[src/rtl/ysyx_22040127_ifu_pkg.sv]
// Shared fetch-unit types and constants; the decoder imports the width constants too.
package ysyx_22040127_ifu_pkg;

  localparam int XLEN   = 64;
  localparam int INST_W = 32;

  localparam logic [XLEN-1:0] RESET_PC_DEFAULT = 64'h0000_0000_8000_0000;
  localparam logic [XLEN-1:0] PC_STEP          = 64'd4;

  typedef enum logic [2:0] {
    S_IDLE  = 3'd0,
    S_REQ   = 3'd1,
    S_WAIT  = 3'd2,
    S_HOLD  = 3'd3,
    S_DRAIN = 3'd4
  } ifuState_t;

  function automatic logic [XLEN-1:0] alignPc(input logic [XLEN-1:0] pc);
    return pc & ~64'd3;
  endfunction

endpackage

[src/rtl/ysyx_22040127_pc_reg.sv]
// Program counter: async reset to RESET_PC, +4 step, word-aligned redirect load.
module ysyx_22040127_pc_reg
  import ysyx_22040127_ifu_pkg::*;
#(
  parameter logic [XLEN-1:0] RESET_PC = RESET_PC_DEFAULT
) (
  input  logic            clk,
  input  logic            rst,
  input  logic            i_inc,
  input  logic            i_load,
  input  logic [XLEN-1:0] i_loadPc,
  output logic [XLEN-1:0] o_pc
);

  logic [XLEN-1:0] r_pc;

  // A load always wins over the increment.
  always_ff @(posedge clk or posedge rst) begin
    if (rst) begin
      r_pc <= alignPc(RESET_PC);
    end else if (i_load) begin
      r_pc <= alignPc(i_loadPc);
    end else if (i_inc) begin
      r_pc <= r_pc + PC_STEP;
    end
  end

  assign o_pc = r_pc;

endmodule

[src/rtl/ysyx_22040127_ifu.sv]
// Instruction fetch unit: single-outstanding request/grant/rvalid fetch with a one-entry decode buffer.
module ysyx_22040127_ifu
  import ysyx_22040127_ifu_pkg::*;
#(
  parameter logic [XLEN-1:0] RESET_PC = RESET_PC_DEFAULT
) (
  input  logic              clk,
  input  logic              rst,
  output logic              o_imem_req,
  output logic [XLEN-1:0]   o_imem_addr,
  input  logic              i_imem_gnt,
  input  logic              i_imem_rvalid,
  input  logic [INST_W-1:0] i_imem_rdata,
  input  logic              i_redirect,
  input  logic [XLEN-1:0]   i_redirect_pc,
  input  logic              i_halt,
  output logic              o_inst_valid,
  input  logic              i_inst_ready,
  output logic [INST_W-1:0] o_instruction,
  output logic [XLEN-1:0]   o_inst_pc
);

  ifuState_t         r_state;
  ifuState_t         w_nextState;
  logic [INST_W-1:0] r_instBuf;
  logic [XLEN-1:0]   r_instPc;
  logic              r_pendValid;
  logic [XLEN-1:0]   r_pendPc;

  logic              w_pcInc;
  logic              w_pcLoad;
  logic [XLEN-1:0]   w_pcLoadVal;
  logic              w_capture;
  logic              w_pendSet;
  logic              w_pendClr;
  logic [XLEN-1:0]   w_pc;

  ysyx_22040127_pc_reg #(
    .RESET_PC (RESET_PC)
  ) u_pcReg (
    .clk      (clk),
    .rst      (rst),
    .i_inc    (w_pcInc),
    .i_load   (w_pcLoad),
    .i_loadPc (w_pcLoadVal),
    .o_pc     (w_pc)
  );

  always_ff @(posedge clk or posedge rst) begin
    if (rst) begin
      r_state <= S_IDLE;
    end else begin
      r_state <= w_nextState;
    end
  end

  // A redirect seen while the request is still ungranted is parked here so the address stays stable.
  always_ff @(posedge clk or posedge rst) begin
    if (rst) begin
      r_pendValid <= 1'b0;
      r_pendPc    <= '0;
    end else if (w_pendSet) begin
      r_pendValid <= 1'b1;
      r_pendPc    <= i_redirect_pc;
    end else if (w_pendClr) begin
      r_pendValid <= 1'b0;
    end
  end

  always_ff @(posedge clk or posedge rst) begin
    if (rst) begin
      r_instBuf <= '0;
      r_instPc  <= '0;
    end else if (w_capture) begin
      r_instBuf <= i_imem_rdata;
      r_instPc  <= w_pc;
    end
  end

  always_comb begin
    w_nextState = r_state;
    w_pcInc     = 1'b0;
    w_pcLoad    = 1'b0;
    w_pcLoadVal = i_redirect_pc;
    w_capture   = 1'b0;
    w_pendSet   = 1'b0;
    w_pendClr   = 1'b0;

    unique case (r_state)
      S_IDLE: begin
        w_pcLoad    = i_redirect;
        w_nextState = i_halt ? S_IDLE : S_REQ;
      end

      S_REQ: begin
        if (i_imem_gnt) begin
          w_nextState = S_WAIT;
          if (i_redirect || r_pendValid) begin
            w_pcLoad    = 1'b1;
            w_pcLoadVal = i_redirect ? i_redirect_pc : r_pendPc;
            w_pendClr   = 1'b1;
            w_nextState = S_DRAIN;
          end
        end else if (i_redirect) begin
          w_pendSet = 1'b1;
        end
      end

      S_WAIT: begin
        if (i_redirect) begin
          w_pcLoad    = 1'b1;
          w_nextState = i_imem_rvalid ? S_REQ : S_DRAIN;
        end else if (i_imem_rvalid) begin
          w_capture   = 1'b1;
          w_pcInc     = 1'b1;
          w_nextState = S_HOLD;
        end
      end

      // Redirect with or without inst_ready ends the hold the same way.
      S_HOLD: begin
        if (i_redirect || i_inst_ready) begin
          w_pcLoad    = i_redirect;
          w_nextState = i_halt ? S_IDLE : S_REQ;
        end
      end

      S_DRAIN: begin
        w_pcLoad = i_redirect;
        if (i_imem_rvalid) begin
          w_nextState = S_REQ;
        end
      end

      default: begin
        w_nextState = S_IDLE;
      end
    endcase
  end

  assign o_imem_req    = (r_state == S_REQ);
  assign o_imem_addr   = w_pc;
  assign o_inst_valid  = (r_state == S_HOLD);
  assign o_instruction = r_instBuf;
  assign o_inst_pc     = r_instPc;

endmodule
[config.mk]
export PLATFORM = asap7
export DESIGN_NAME = ysyx_22040127_ifu
export DESIGN_NICKNAME = d
export VERILOG_FILES = /design/src/rtl/ysyx_22040127_ifu_pkg.sv /design/src/rtl/ysyx_22040127_pc_reg.sv /design/src/rtl/ysyx_22040127_ifu.sv
export SDC_FILE = /design/constraint.sdc
export NUM_CORES = 1
export LEC_CHECK = 0
export ABC_AREA = 1
export BUFFER_PORTS_ARGS = -buffer_cell BUFx2_ASAP7_75t_R
export CAP_MARGIN = 20
export CORE_UTILIZATION = 40
export CORNER = TC
export DETAILED_ROUTE_END_ITERATION = 10
export PLACE_DENSITY = 0.71
export SLEW_MARGIN = 20
export SYNTH_ARGS = -nofsm -noshare
export SYNTH_HDL_FRONTEND = slang
export SYNTH_HIERARCHICAL = 1
export SYNTH_MINIMUM_KEEP_SIZE = 0
export SYNTH_SLANG_ARGS = --single-unit
[constraint.sdc]
# times in ps, capacitances in fF
create_clock -name clk -period 870 [get_ports clk]
set_input_delay 261 -clock clk [delete_from_list [all_inputs] [get_ports clk]]
set_output_delay 261 -clock clk [all_outputs]
set_load 1 [all_outputs]
### Word level (Yosys, flattened, before mapping)

Index checks and enable logic that the tools add are counted.

| word-level totals | value |
|---|---|
| word-level logic and storage cells | 50 |
| flip-flop bits (word level) | 228 |
| output and inout bits | 162 |
| input bits | 103 |

| operators by class | value |
|---|---|
| multiplexer cells | 28 |
| eq/ne operators | 8 |
| reduce and logical (&&, ||, !) cells | 7 |
| $add $sub $neg | 1 |

Operators with widths:

| operator | number |
|---|---|
| $mux W64 | 6 |
| $add A64 B3 Y64 const B | 1 |
| $mux W3 | 7 |
| $pmux W3 S5 | 1 |
| $mux W1 | 13 |
| $eq A3 B2 Y1 const B | 2 |
| $ne A2 B1 Y1 const B | 2 |
| $pmux W1 S4 | 1 |
| $reduce_and A4 Y1 | 1 |
| $reduce_bool A2 Y1 | 2 |
| $eq A3 B1 Y1 const B | 1 |
| $eq A3 B3 Y1 const B | 1 |
| $logic_not A3 Y1 | 1 |
| $ne A3 B3 Y1 const B | 1 |
| $logic_or A1 B1 Y1 | 2 |
| $ne A2 B2 Y1 const B | 1 |
| $reduce_or A2 Y1 | 1 |

### Longest topological paths before layout

Gate-level depths: netlist of run 1.

| logic depth | value |
|---|---|
| depth in word-level cells | 6 |
| gate-level depth with buffers | 14 |
| mapped depth without buffers | 11 |

### Cells and area by module

Netlist of run 1, hierarchy kept.

By module, submodules not included:

| module | seq. area each (µm²) | cells an instance | area an instance (µm²) | times used |
|---|---|---|---|---|
| ysyx_22040127_ifu | 62.169 | 817 | 121.583 | 1 |
| ysyx_22040127_pc_reg | 23.503 | 631 | 76.574 | 1 |

### Least setup slack after synthesis of run 1

Ideal clock, no wire load.

| path | value |
|---|---|
| path type | input to register |
| from | in i_redirect |
| to | reg u_pcReg.r_pc[31] (netlist: u_pcReg/o_pc[31]) |
| data required time | 844.9 ps |
| stages | 12 |
| data arrival time | 587.2 ps |
| setup time | 25.1 ps |
| path buffers | 4 |
| setup slack | 257.7 ps |
| path through | BUFx2 > NOR2x1 > NAND2x2 > BUFx3 > BUFx3 > INVx1 > INVx1 > NOR2x2 > INVx1 > BUFx2 > AO21x1 > OAI21x1 |

| between the ends | value |
|---|---|
| elaborated cells on any way between the ends | 15 |

RTL lines:

| what | RTL line | text |
|---|---|---|
| from (decl) | ysyx_22040127_ifu.sv:14 | `input logic i_redirect,` |
| $mux W1 (2 in a row) | - |  |
| via w_capture | ysyx_22040127_ifu.sv:33 | `logic w_capture;` |
| $reduce_bool A2 Y1 (no line) | - |  |
| to (signal assigned) | ysyx_22040127_pc_reg.sv:20 | `r_pc <= alignPc(RESET_PC);` |
| to (signal assigned) | ysyx_22040127_pc_reg.sv:22 | `r_pc <= alignPc(i_loadPc);` |
| to (signal assigned) | ysyx_22040127_pc_reg.sv:24 | `r_pc <= r_pc + PC_STEP;` |
| to (decl) | ysyx_22040127_pc_reg.sv:15 | `logic [XLEN-1:0] r_pc;` |

The timed path passes the listed nets, and every way through them passes these cells.
A chain may end at the register's enable or synchronous reset.

### Final worst setup path of run 1

| path | value |
|---|---|
| from | in i_redirect |
| to | reg r_instBuf[3] (netlist: o_instruction[3]) |

| between the ends | value |
|---|---|
| cells in the longest elaborated chain, start to end | 2 |

Ends and longest elaborated chain:

| what | RTL line | text |
|---|---|---|
| $mux W1 | ysyx_22040127_ifu.sv:110 | `if (i_redirect) begin` |
| $mux W1 | ysyx_22040127_ifu.sv:89 | `unique case (r_state)` |
| to (signal assigned) | ysyx_22040127_ifu.sv:75 | `r_instBuf <= i_imem_rdata;` |
| to (decl) | ysyx_22040127_ifu.sv:25 | `logic [INST_W-1:0] r_instBuf;` |

Every way passes these cells.

==> results.py, run 1 <==
metrics = {
    "floorplan": {
        "ioPinCount": 265,
        "dieArea_um2": 584.3,
        "die_w_um": 24.17,
        "die_h_um": 24.17,
        "start_util_pct": 40.61,
        "num_rows": 81,
        "coreArea_um2": 484.2,
    },
    "cts": {
        "holdBufCountCts": 0,
        "cts_buffer_depth": 3,
        "clock_sinks": 224,
        "cts_buffers": 15,
        "cts_resized": 0,
        "cts_root_buffer": "BUFx8",
        "htreeDepth": 1,
        "clk_pin_slew_ps": 16,
        "insertion_delay_ps": 85,
        "cts_tree": "done",
        "postCtsSetupRepairBufs": 0,
    },
    "place": {
        "gp_congestion": 0.6195,
        "port_buffers": 260,
        "preCtsSetupSlack_ps": 189.9,
        "dp_hpwl_um": 3587,
    },
    "timing": {
        "fin_crit_sh_pct": 64.73,
        "tns_ps": 0,
        "min_period_ps": 563.2,
        "relSlewSlack_pct": 23.87,
        "skew_ps": 7.103,
        "grt_setup_unrepaired": "no",
        "tightestPinTransition_ps": 243.6,
        "hold_viol": 0,
        "setup_slack_ps": 306.8,
        "setup_viol": 0,
        "max_freq_mhz": 1776,
        "slew_violations": 0,
    },
    "run_status": {
        "outcome": "completed",
    },
    "grt": {
        "grt_max_degree": 125,
        "grt_pass1_vias": 12640,
        "grt.total_usage_pct": 9.330,
        "gr-total-overflow": 0,
        "grt_pass1_wl_um": 7028,
    },
    "cells_and_area": {
        "final_nets": 1983,
        "final_layout_size_suffix_gt1_share_pct": 26.95,
        "postLayoutCoreUtil_pct": 47.57,
        "antenna-diode-count": 0,
        "syn2layout_area_growth_pct": 17.13,
        "fill_cells": 2497,
    },
    "worst_setup_path": {
        "critPathArrivalTime_ps": 619,
        "cpPeakStageDelay_ps": 107,
        "cp_max_fo": 61,
        "cp_common_cell": "NOR2x1",
        "crit_path_top_delay_cell": "BUFx3",
        "cp_num_buf_inv": 3,
        "path_cells": "BUFx2, NOR2x1, NAND2x2, BUFx6f, BUFx3, NOR2x1, AOI21x1",
        "path_delay_family": "buffers and inverters",
        "crit_path_end_kind": "flop",
        "start_kind": "input pin",
        "cp_data_required_time_ps": 926,
        "critPathKind": "in -> reg",
    },
    "drt": {
        "antenna_left": 0,
        "drt_pass1_iterations": 4,
        "vias_per_cell": 6.710,
        "drc": 0,
        "drtIter0Drc": 211,
        "wl_per_cell_um": 2.226,
        "vias": 13760,
        "drt-total-wl_um": 4565,
    },
    "worst_hold_path": {
        "min_path_type": "reg -> reg",
    },
    "logic_synthesis": {
        "synth_area_um2": 196.6,
        "syn_area_per_cell_um2": 0.1367,
        "syn_inst": 1438,
        "yosys_warnings": 33,
    },
    "job": {
        "drv_cap": 0,
    },
    "pwr": {
        "p_leak_nw": 154.3,
        "peakVddDrop_mv": 2.550,
        "power.density_nw_per_um2": 7025,
    },
}
-- layout make-up --
class | instances | area [um^2] | area share, %
multi-input cells | 950 | 95.51 | 41.47
well taps | 162 | 4.724 | 2.051
flip-flops and latches | 224 | 84.91 | 36.87
inverters | 189 | 8.369 | 3.634
clock inverters | 6 | 0.5395 | 0.2342
clock buffers | 20 | 5.205 | 2.260
repair buffers | 274 | 21.17 | 9.192
tie cells | 226 | 9.885 | 4.292
-- state kept, by name, indices dropped and copies added, names as in the netlist --
register	cells
r_pendValid	1
r_state	3
u_pcReg/o_pc	62
o_instruction	32
r_pendPc	62
o_inst_pc	64
-- final timing paths --
path / slack, ps / end / cells after the start / startpoint
setup / recovery: 307 / o_instruction[3]$_DFFE_PP0P_ / 7 / i_redirect
hold / removal: 57 / o_instruction[17]$_DFFE_PP0P_ / 1 / o_instruction[17]$_DFFE_PP0P_
setup reg to reg: 368 / o_instruction[3]$_DFFE_PP0P_ / 9 / r_state[2]$_DFFE_PP0P_
hold reg to reg: 57 / o_instruction[17]$_DFFE_PP0P_ / 1 / o_instruction[17]$_DFFE_PP0P_
max in group asynchronous: 533 / u_pcReg/o_pc[11]$_DFFE_PP0P_ / 3 / rst
min in group asynchronous: 197 / o_inst_pc[8]$_DFFE_PP0P_ / 3 / rst
-- where the power goes --
group | internal (mW) | switching (mW)
combinational | 0.323 | 0.379
clock | 0.128 | 0.114
sequential | 0.531 | 0.142
total | 0.983 | 0.635
-- cells in the final DEF (no fill, tap or decap), drive strengths merged --
cell type,instances
AND3,1
OAI21,52
TIELO,2
AND2,40
TIEHI,224
XOR2,14
OA211,1
DFFASRHQN,224
NOR2,243
AOI21,111
OA21,134
AND4,1
AOI22,26
AO21,45
AO22,30
INV,195
NAND3,8
NAND2,233
BUF,294
OA22,1
NOR3,3
OR3,4
AO221,3
-- stage by stage --
step | area (um^2) | cells | power [mW] | hold WS, ps
after floorplan | 206.4 | 1661 | 1.204 | 56.03
after global placement | 223.7 | 2023 | 1.376 | 57.54
after detailed placement | 223.7 | 2023 | 1.386 | 57.91
after CTS | 229.4 | 2049 | 1.628 | 57.48
after global routing | 230.3 | 2051 | 1.685 | 58.29
final | 230.3 | 2051 | 1.618 | 56.84
-- per-layer routing --
metal  track usage, %  part of all wire [%]  vias up  routed length [um]
M7                  0                     0        -                   0
M6                  0                     0        2                   0
M5              2.432                   4.1        2                 185
M4              2.860                    13      143                 584
M3              17.53                    45      802                2048
M2              23.24                    38     7613                1746
M1                  -                     -     5200                   -
-- worst reg2reg max path, stage by stage (launching register included) --
cell	delay, ps
DFFASRHQNx1	80
INVx2	26
NOR2x2	21
NAND2x1	24
NOR2x1	26
NAND2x2	42
BUFx6f	49
BUFx3	117
NOR2x1	67
AOI21x1	21
Power figures use the tool's default switching activity.
==> run 2, diff against run 1 <==
- clock period: 870 -> 535 ps (I/O delays scaled with it)
==> run 2 against run 1 <==
Effect of this change:
- worst hold slack about the same
- register-to-register slack got worse by 250 ps
- core utilization increased by 0.060 points
- design area increased by 0.13%
- sequential power increased by 62%
- first-iteration DRC count increased by 25%
- via count increased by 0.42%
- final cell count increased by 0.34%
- non-clock buffer count increased by 9
- die area unchanged
- routed wire length increased by 0.94%
- setup slack got worse by 220 ps
- critical endpoint is now o_imem_req
==> results.py, run 2 (synthesis results as in run 1) <==
metrics = {
    "floorplan": {
        "ioPinCount": 265,
        "coreArea_um2": 484.2,
        "dieArea_um2": 584.3,
        "num_rows": 81,
        "die_w_um": 24.17,
        "die_h_um": 24.17,
        "start_util_pct": 40.61,
    },
    "drt": {
        "drt-total-wl_um": 4608,
        "drtIter0Drc": 263,
        "drt_pass1_iterations": 4,
        "drc": 0,
        "antenna_left": 0,
        "vias": 13820,
        "wl_per_cell_um": 2.239,
        "vias_per_cell": 6.715,
    },
    "timing": {
        "hold_viol": 0,
        "skew_ps": 7.757,
        "tightestPinTransition_ps": 225.0,
        "relSlewSlack_pct": 29.70,
        "slew_violations": 0,
        "grt_setup_unrepaired": "no",
        "setup_viol": 0,
        "min_period_ps": 444.6,
        "tns_ps": 0,
        "max_freq_mhz": 2249,
        "whs_ps": 56.89,
        "fin_crit_sh_pct": 83.09,
    },
    "cts": {
        "cts_buffers": 15,
        "clk_pin_slew_ps": 16,
        "insertion_delay_ps": 84,
        "postCtsSetupRepairBufs": 0,
        "htreeDepth": 1,
        "cts_resized": 0,
        "clock_sinks": 224,
        "cts_buffer_depth": 3,
        "holdBufCountCts": 0,
        "cts_tree": "done",
        "cts_root_buffer": "BUFx8",
    },
    "place": {
        "port_buffers": 260,
        "postPlaceCellArea_um2": 225.0,
        "dp_hpwl_um": 3642,
        "gp_congestion": 0.6145,
    },
    "pwr": {
        "power.density_nw_per_um2": 11410,
        "power_mw": 2.631,
        "peakVddDrop_mv": 4.032,
        "p_leak_nw": 154.8,
    },
    "worst_setup_path": {
        "critPathArrivalTime_ps": 284,
        "cp_max_fo": 6,
        "start_kind": "flop",
        "critPathKind": "reg -> out",
        "cp_data_required_time_ps": 375,
        "path_cells": "NAND3x1, INVx1, BUFx2",
        "crit_path_end_kind": "primary output",
        "crit_path_top_delay_cell": "DFFASRHQNx1",
        "cpPeakStageDelay_ps": 91,
    },
    "cells_and_area": {
        "largest_reg_flops": 64,
        "antenna-diode-count": 0,
        "syn2layout_area_growth_pct": 17.28,
        "seq_area_um2": 84.91,
        "multi_input_area_um2": 95.51,
        "final_nets": 1992,
        "final_cell_mix": "BUFx2 (264), NOR2x1 (235), NAND2x1 (228), DFFASRHQNx1 (224), TIEHIx1 (224)",
        "postLayoutCoreUtil_pct": 47.63,
        "layout_commonest_cell": "BUFx2",
        "final_area_um2": 230.6,
        "fill_cells": 2470,
        "final_layout_size_suffix_gt1_share_pct": 27.22,
    },
    "grt": {
        "grt.total_usage_pct": 9.379,
        "grt_max_degree": 77,
        "gr-total-overflow": 0,
        "grt_pass1_wl_um": 7008,
        "grt_pass1_vias": 12430,
    },
    "job": {
        "drv_cap": 0,
    },
    "worst_hold_path": {
        "min_path_type": "reg -> reg",
    },
    "run_status": {
        "outcome": "completed",
    },
}
-- run 2: cell count changes in the layout (fill, tap and decap cells not counted), sizes merged --
cell / before / now
BUF: 294 / 307
INV: 195 / 189
-- run 2: critical path: cells and delay by family, from the launching register on --
family,cells,cell delay (ps)
buffers and inverters,2,51
AND/OR/NAND/NOR,1,58
flip-flops,1,91
-- run 2: final cells by class --
class | instances | share of cell area, %
Clock buffer | 24 | 2.428
Inverter | 189 | 3.629
Multi-Input combinational cell | 950 | 41.42
Sequential cell | 224 | 36.82
Tap cell | 162 | 2.048
Tie cell | 226 | 4.287
Timing Repair Buffer | 283 | 9.370
-- run 2: worst paths after layout --
kind	startpoint	end	slack, ps	depth (start not counted)
worst min register to register	o_instruction[6]$_DFFE_PP0P_	o_instruction[6]$_DFFE_PP0P_	57	1
worst max-delay path	r_state[1]$_DFFE_PP0P_	o_imem_req	90	3
worst min-delay path	o_instruction[6]$_DFFE_PP0P_	o_instruction[6]$_DFFE_PP0P_	57	1
worst max register to register	r_state[2]$_DFFE_PP0P_	u_pcReg/o_pc[43]$_DFFE_PP0P_	115	11
max in group asynchronous	rst	r_pendPc[61]$_DFFE_PP0P_	279	3
min in group asynchronous	rst	o_inst_pc[8]$_DFFE_PP0P_	109	2
-- run 2: routing by layer --
layer / vias to the layer above / GRT usage, % / wire length, um
M1: 5216 / - / -
M2: 7611 / 22.94 / 1730
M3: 838 / 17.52 / 2058
M4: 155 / 3.383 / 621
M5: 0 / 2.528 / 199
M6: 0 / 0 / 0
M7: - / 0 / 0
-- run 2: where the power goes --
part	total, mW	switching, mW	leakage (nW)	internal (mW)
clock network	0.389	0.174	8.46	0.215
registers	1.09	0.230	41.7	0.864
logic	1.15	0.621	105	0.528
total	2.63	1.02	155	1.61
-- run 2: stage by stage --
stage,instances,setup WS (ps)
6_report,2058,90.45
5_1_grt,2058,78.81
4_1_cts,2058,87.25
3_5_place_dp,2034,68.09
3_3_place_gp,2034,72.00
2_1_floorplan,1661,23.25
==> run 3, diff against run 2 <==
- PLACE_DENSITY: 0.71 -> 0.73
- clock period: 535 -> 358 ps (I/O delays scaled with it)
==> run 3 against run 2 <==
Effect of this change:
- combinational power grew 56%
- clock-buffer cell count down 4
- sequential cell count is the same
- design area increased by 1.7%
- register-to-register slack lost 86 ps
- routed wire length is 1.1% higher
- sequential share of layout area is 0.63 points lower
- clock skew increased by 0.64 ps
- critical endpoint is now o_inst_valid
- largest cell class unchanged
- largest power group unchanged
==> results.py, run 3 (synthesis results as in run 1) <==
metrics = {
    "run_status": {
        "outcome": "completed",
    },
    "worst_setup_path": {
        "critPathKind": "reg -> out",
        "timing.rr.start": "r_state[0]$_DFFE_PP0P_",
        "critPathArrivalTime_ps": 240,
        "start_kind": "flop",
        "crit_path_end_kind": "primary output",
        "path_cells": "INVx2, NOR2x2, NAND2x2, INVx1, BUFx2",
        "path_delay_family": "flip-flops",
        "startpoint": "r_state[2]$_DFFE_PP0P_",
        "crit_path_top_delay_cell": "DFFASRHQNx1",
        "cp_data_required_time_ps": 251,
        "cp_max_fo": 4,
        "cp_num_buf_inv": 3,
        "worst-r2r-setup-slack_ps": 29,
        "cpPeakStageDelay_ps": 65,
    },
    "floorplan": {
        "num_rows": 81,
        "ioPinCount": 265,
        "die_w_um": 24.17,
        "die_h_um": 24.17,
        "coreArea_um2": 484.2,
        "dieArea_um2": 584.3,
        "start_util_pct": 40.61,
    },
    "cells_and_area": {
        "postLayoutCoreUtil_pct": 48.46,
        "final_area_um2": 234.6,
        "layout_commonest_cell": "BUFx2",
        "fill_cells": 2480,
        "syn2layout_area_growth_pct": 19.31,
        "final_nets": 2024,
        "final_layout_size_suffix_gt1_share_pct": 28.84,
        "final_cell_mix": "BUFx2 (260), NOR2x1 (234), NAND2x1 (226), DFFASRHQNx1 (224), TIEHIx1 (224)",
        "largest_reg_flops": 64,
        "antenna-diode-count": 0,
    },
    "timing": {
        "slew_violations": 0,
        "grt_setup_unrepaired": "no",
        "fin_crit_sh_pct": 97.13,
        "relSlewSlack_pct": 68.70,
        "skew_ps": 8.398,
        "whs_ps": 42.48,
        "setup_viol": 0,
        "tns_ps": 0,
        "min_period_ps": 347.7,
        "tightestPinTransition_ps": 100.2,
        "hold_viol": 0,
        "max_freq_mhz": 2876,
    },
    "cts": {
        "htreeDepth": 1,
        "cts_buffers": 15,
        "clock_sinks": 224,
        "insertion_delay_ps": 85,
        "cts_buffer_depth": 3,
        "cts_tree": "done",
        "cts_root_buffer": "BUFx8",
        "clk_pin_slew_ps": 18,
    },
    "place": {
        "postPlaceCellArea_um2": 228.4,
        "dp_hpwl_um": 3810,
        "port_buffers": 260,
        "gp_congestion": 0.6344,
    },
    "grt": {
        "grt_pass1_vias": 12900,
        "grt.total_usage_pct": 9.549,
        "busiest_layer": "M2",
        "use_m4_pct": 2.641,
        "use_m2_pct": 23.42,
        "grt_pass1_wl_um": 7167,
        "gr-total-overflow": 0,
        "m3_usage_pct": 18.47,
        "grt_max_degree": 57,
    },
    "drt": {
        "vias_per_cell": 6.757,
        "vias": 14120,
        "wl_m2_um": 1756,
        "wl_per_cell_um": 2.230,
        "drt_pass1_iterations": 3,
        "wl_m3_um": 2150,
        "wl_m4_um": 566,
        "drc": 0,
        "drt-total-wl_um": 4660,
        "drtIter0Drc": 283,
        "antenna_left": 0,
    },
    "pwr": {
        "power_mw": 4.011,
        "power.density_nw_per_um2": 17100,
        "p_leak_nw": 162.2,
        "peakVddDrop_mv": 5.793,
    },
    "worst_hold_path": {
        "min_path_type": "in -> async",
    },
    "job": {
        "drv_cap": 0,
    },
}
## run 3: cell count changes in the layout (fill, tap and decap cells not counted), sizes merged
cell / delta
BUF: +28
INV: +4
## run 3: per-layer routing
metal  vias up  part of all wire, %
M7           -                0.086
M6           4                    0
M5           6                  3.9
M4         157                   12
M3         828                   46
M2        7849                   38
M1        5279                    -
## run 3: final timing paths
check,end,cells after the start
max in group asynchronous,u_pcReg/o_pc[52]$_DFFE_PP0P_,3
hold reg to reg,o_instruction[0]$_DFFE_PP0P_,1
hold / removal,o_inst_pc[8]$_DFFE_PP0P_,2
setup reg to reg,u_pcReg/o_pc[53]$_DFFE_PP0P_,9
min in group clk,o_instruction[0]$_DFFE_PP0P_,3
setup / recovery,o_inst_valid,5
## run 3: power by group
| group | total, mW | switching [mW] | internal (mW) |
|---|---|---|---|
| Sequential | 1.63 | 0.337 | 1.29 |
| Clock | 0.589 | 0.273 | 0.316 |
| Combinational | 1.79 | 0.956 | 0.839 |
## run 3: per-stage QoR
stage / cells / setup slack [ps]
after detailed placement: 2063 / -0.1805
after floorplan: 1661 / -2.611
after global routing: 2090 / 0.2088
after global placement: 2063 / 3.543
final: 2090 / 10.28
after CTS: 2091 / 0.6719
## run 3: repair_timing
item / 4_1_cts / 5_1_grt
endpoints found under the setup margin: 2 / 1
hold buffers: 0 / 0
setup buffers: 4 / 0
gates resized for setup: 4 / 0
pin swaps: 1 / 0
## run 3: area by class of cell
type | instances | area [um^2] | share of cell area, %
Tie cell | 226 | 9.885 | 4.213
Tap cell | 162 | 4.724 | 2.013
Inverter | 189 | 8.456 | 3.604
Clock buffer | 20 | 5.263 | 2.243
Multi-Input combinational cell | 950 | 95.82 | 40.84
Clock inverter | 4 | 0.4374 | 0.1864
Sequential cell | 224 | 84.91 | 36.19
Timing Repair Buffer | 315 | 25.12 | 10.71
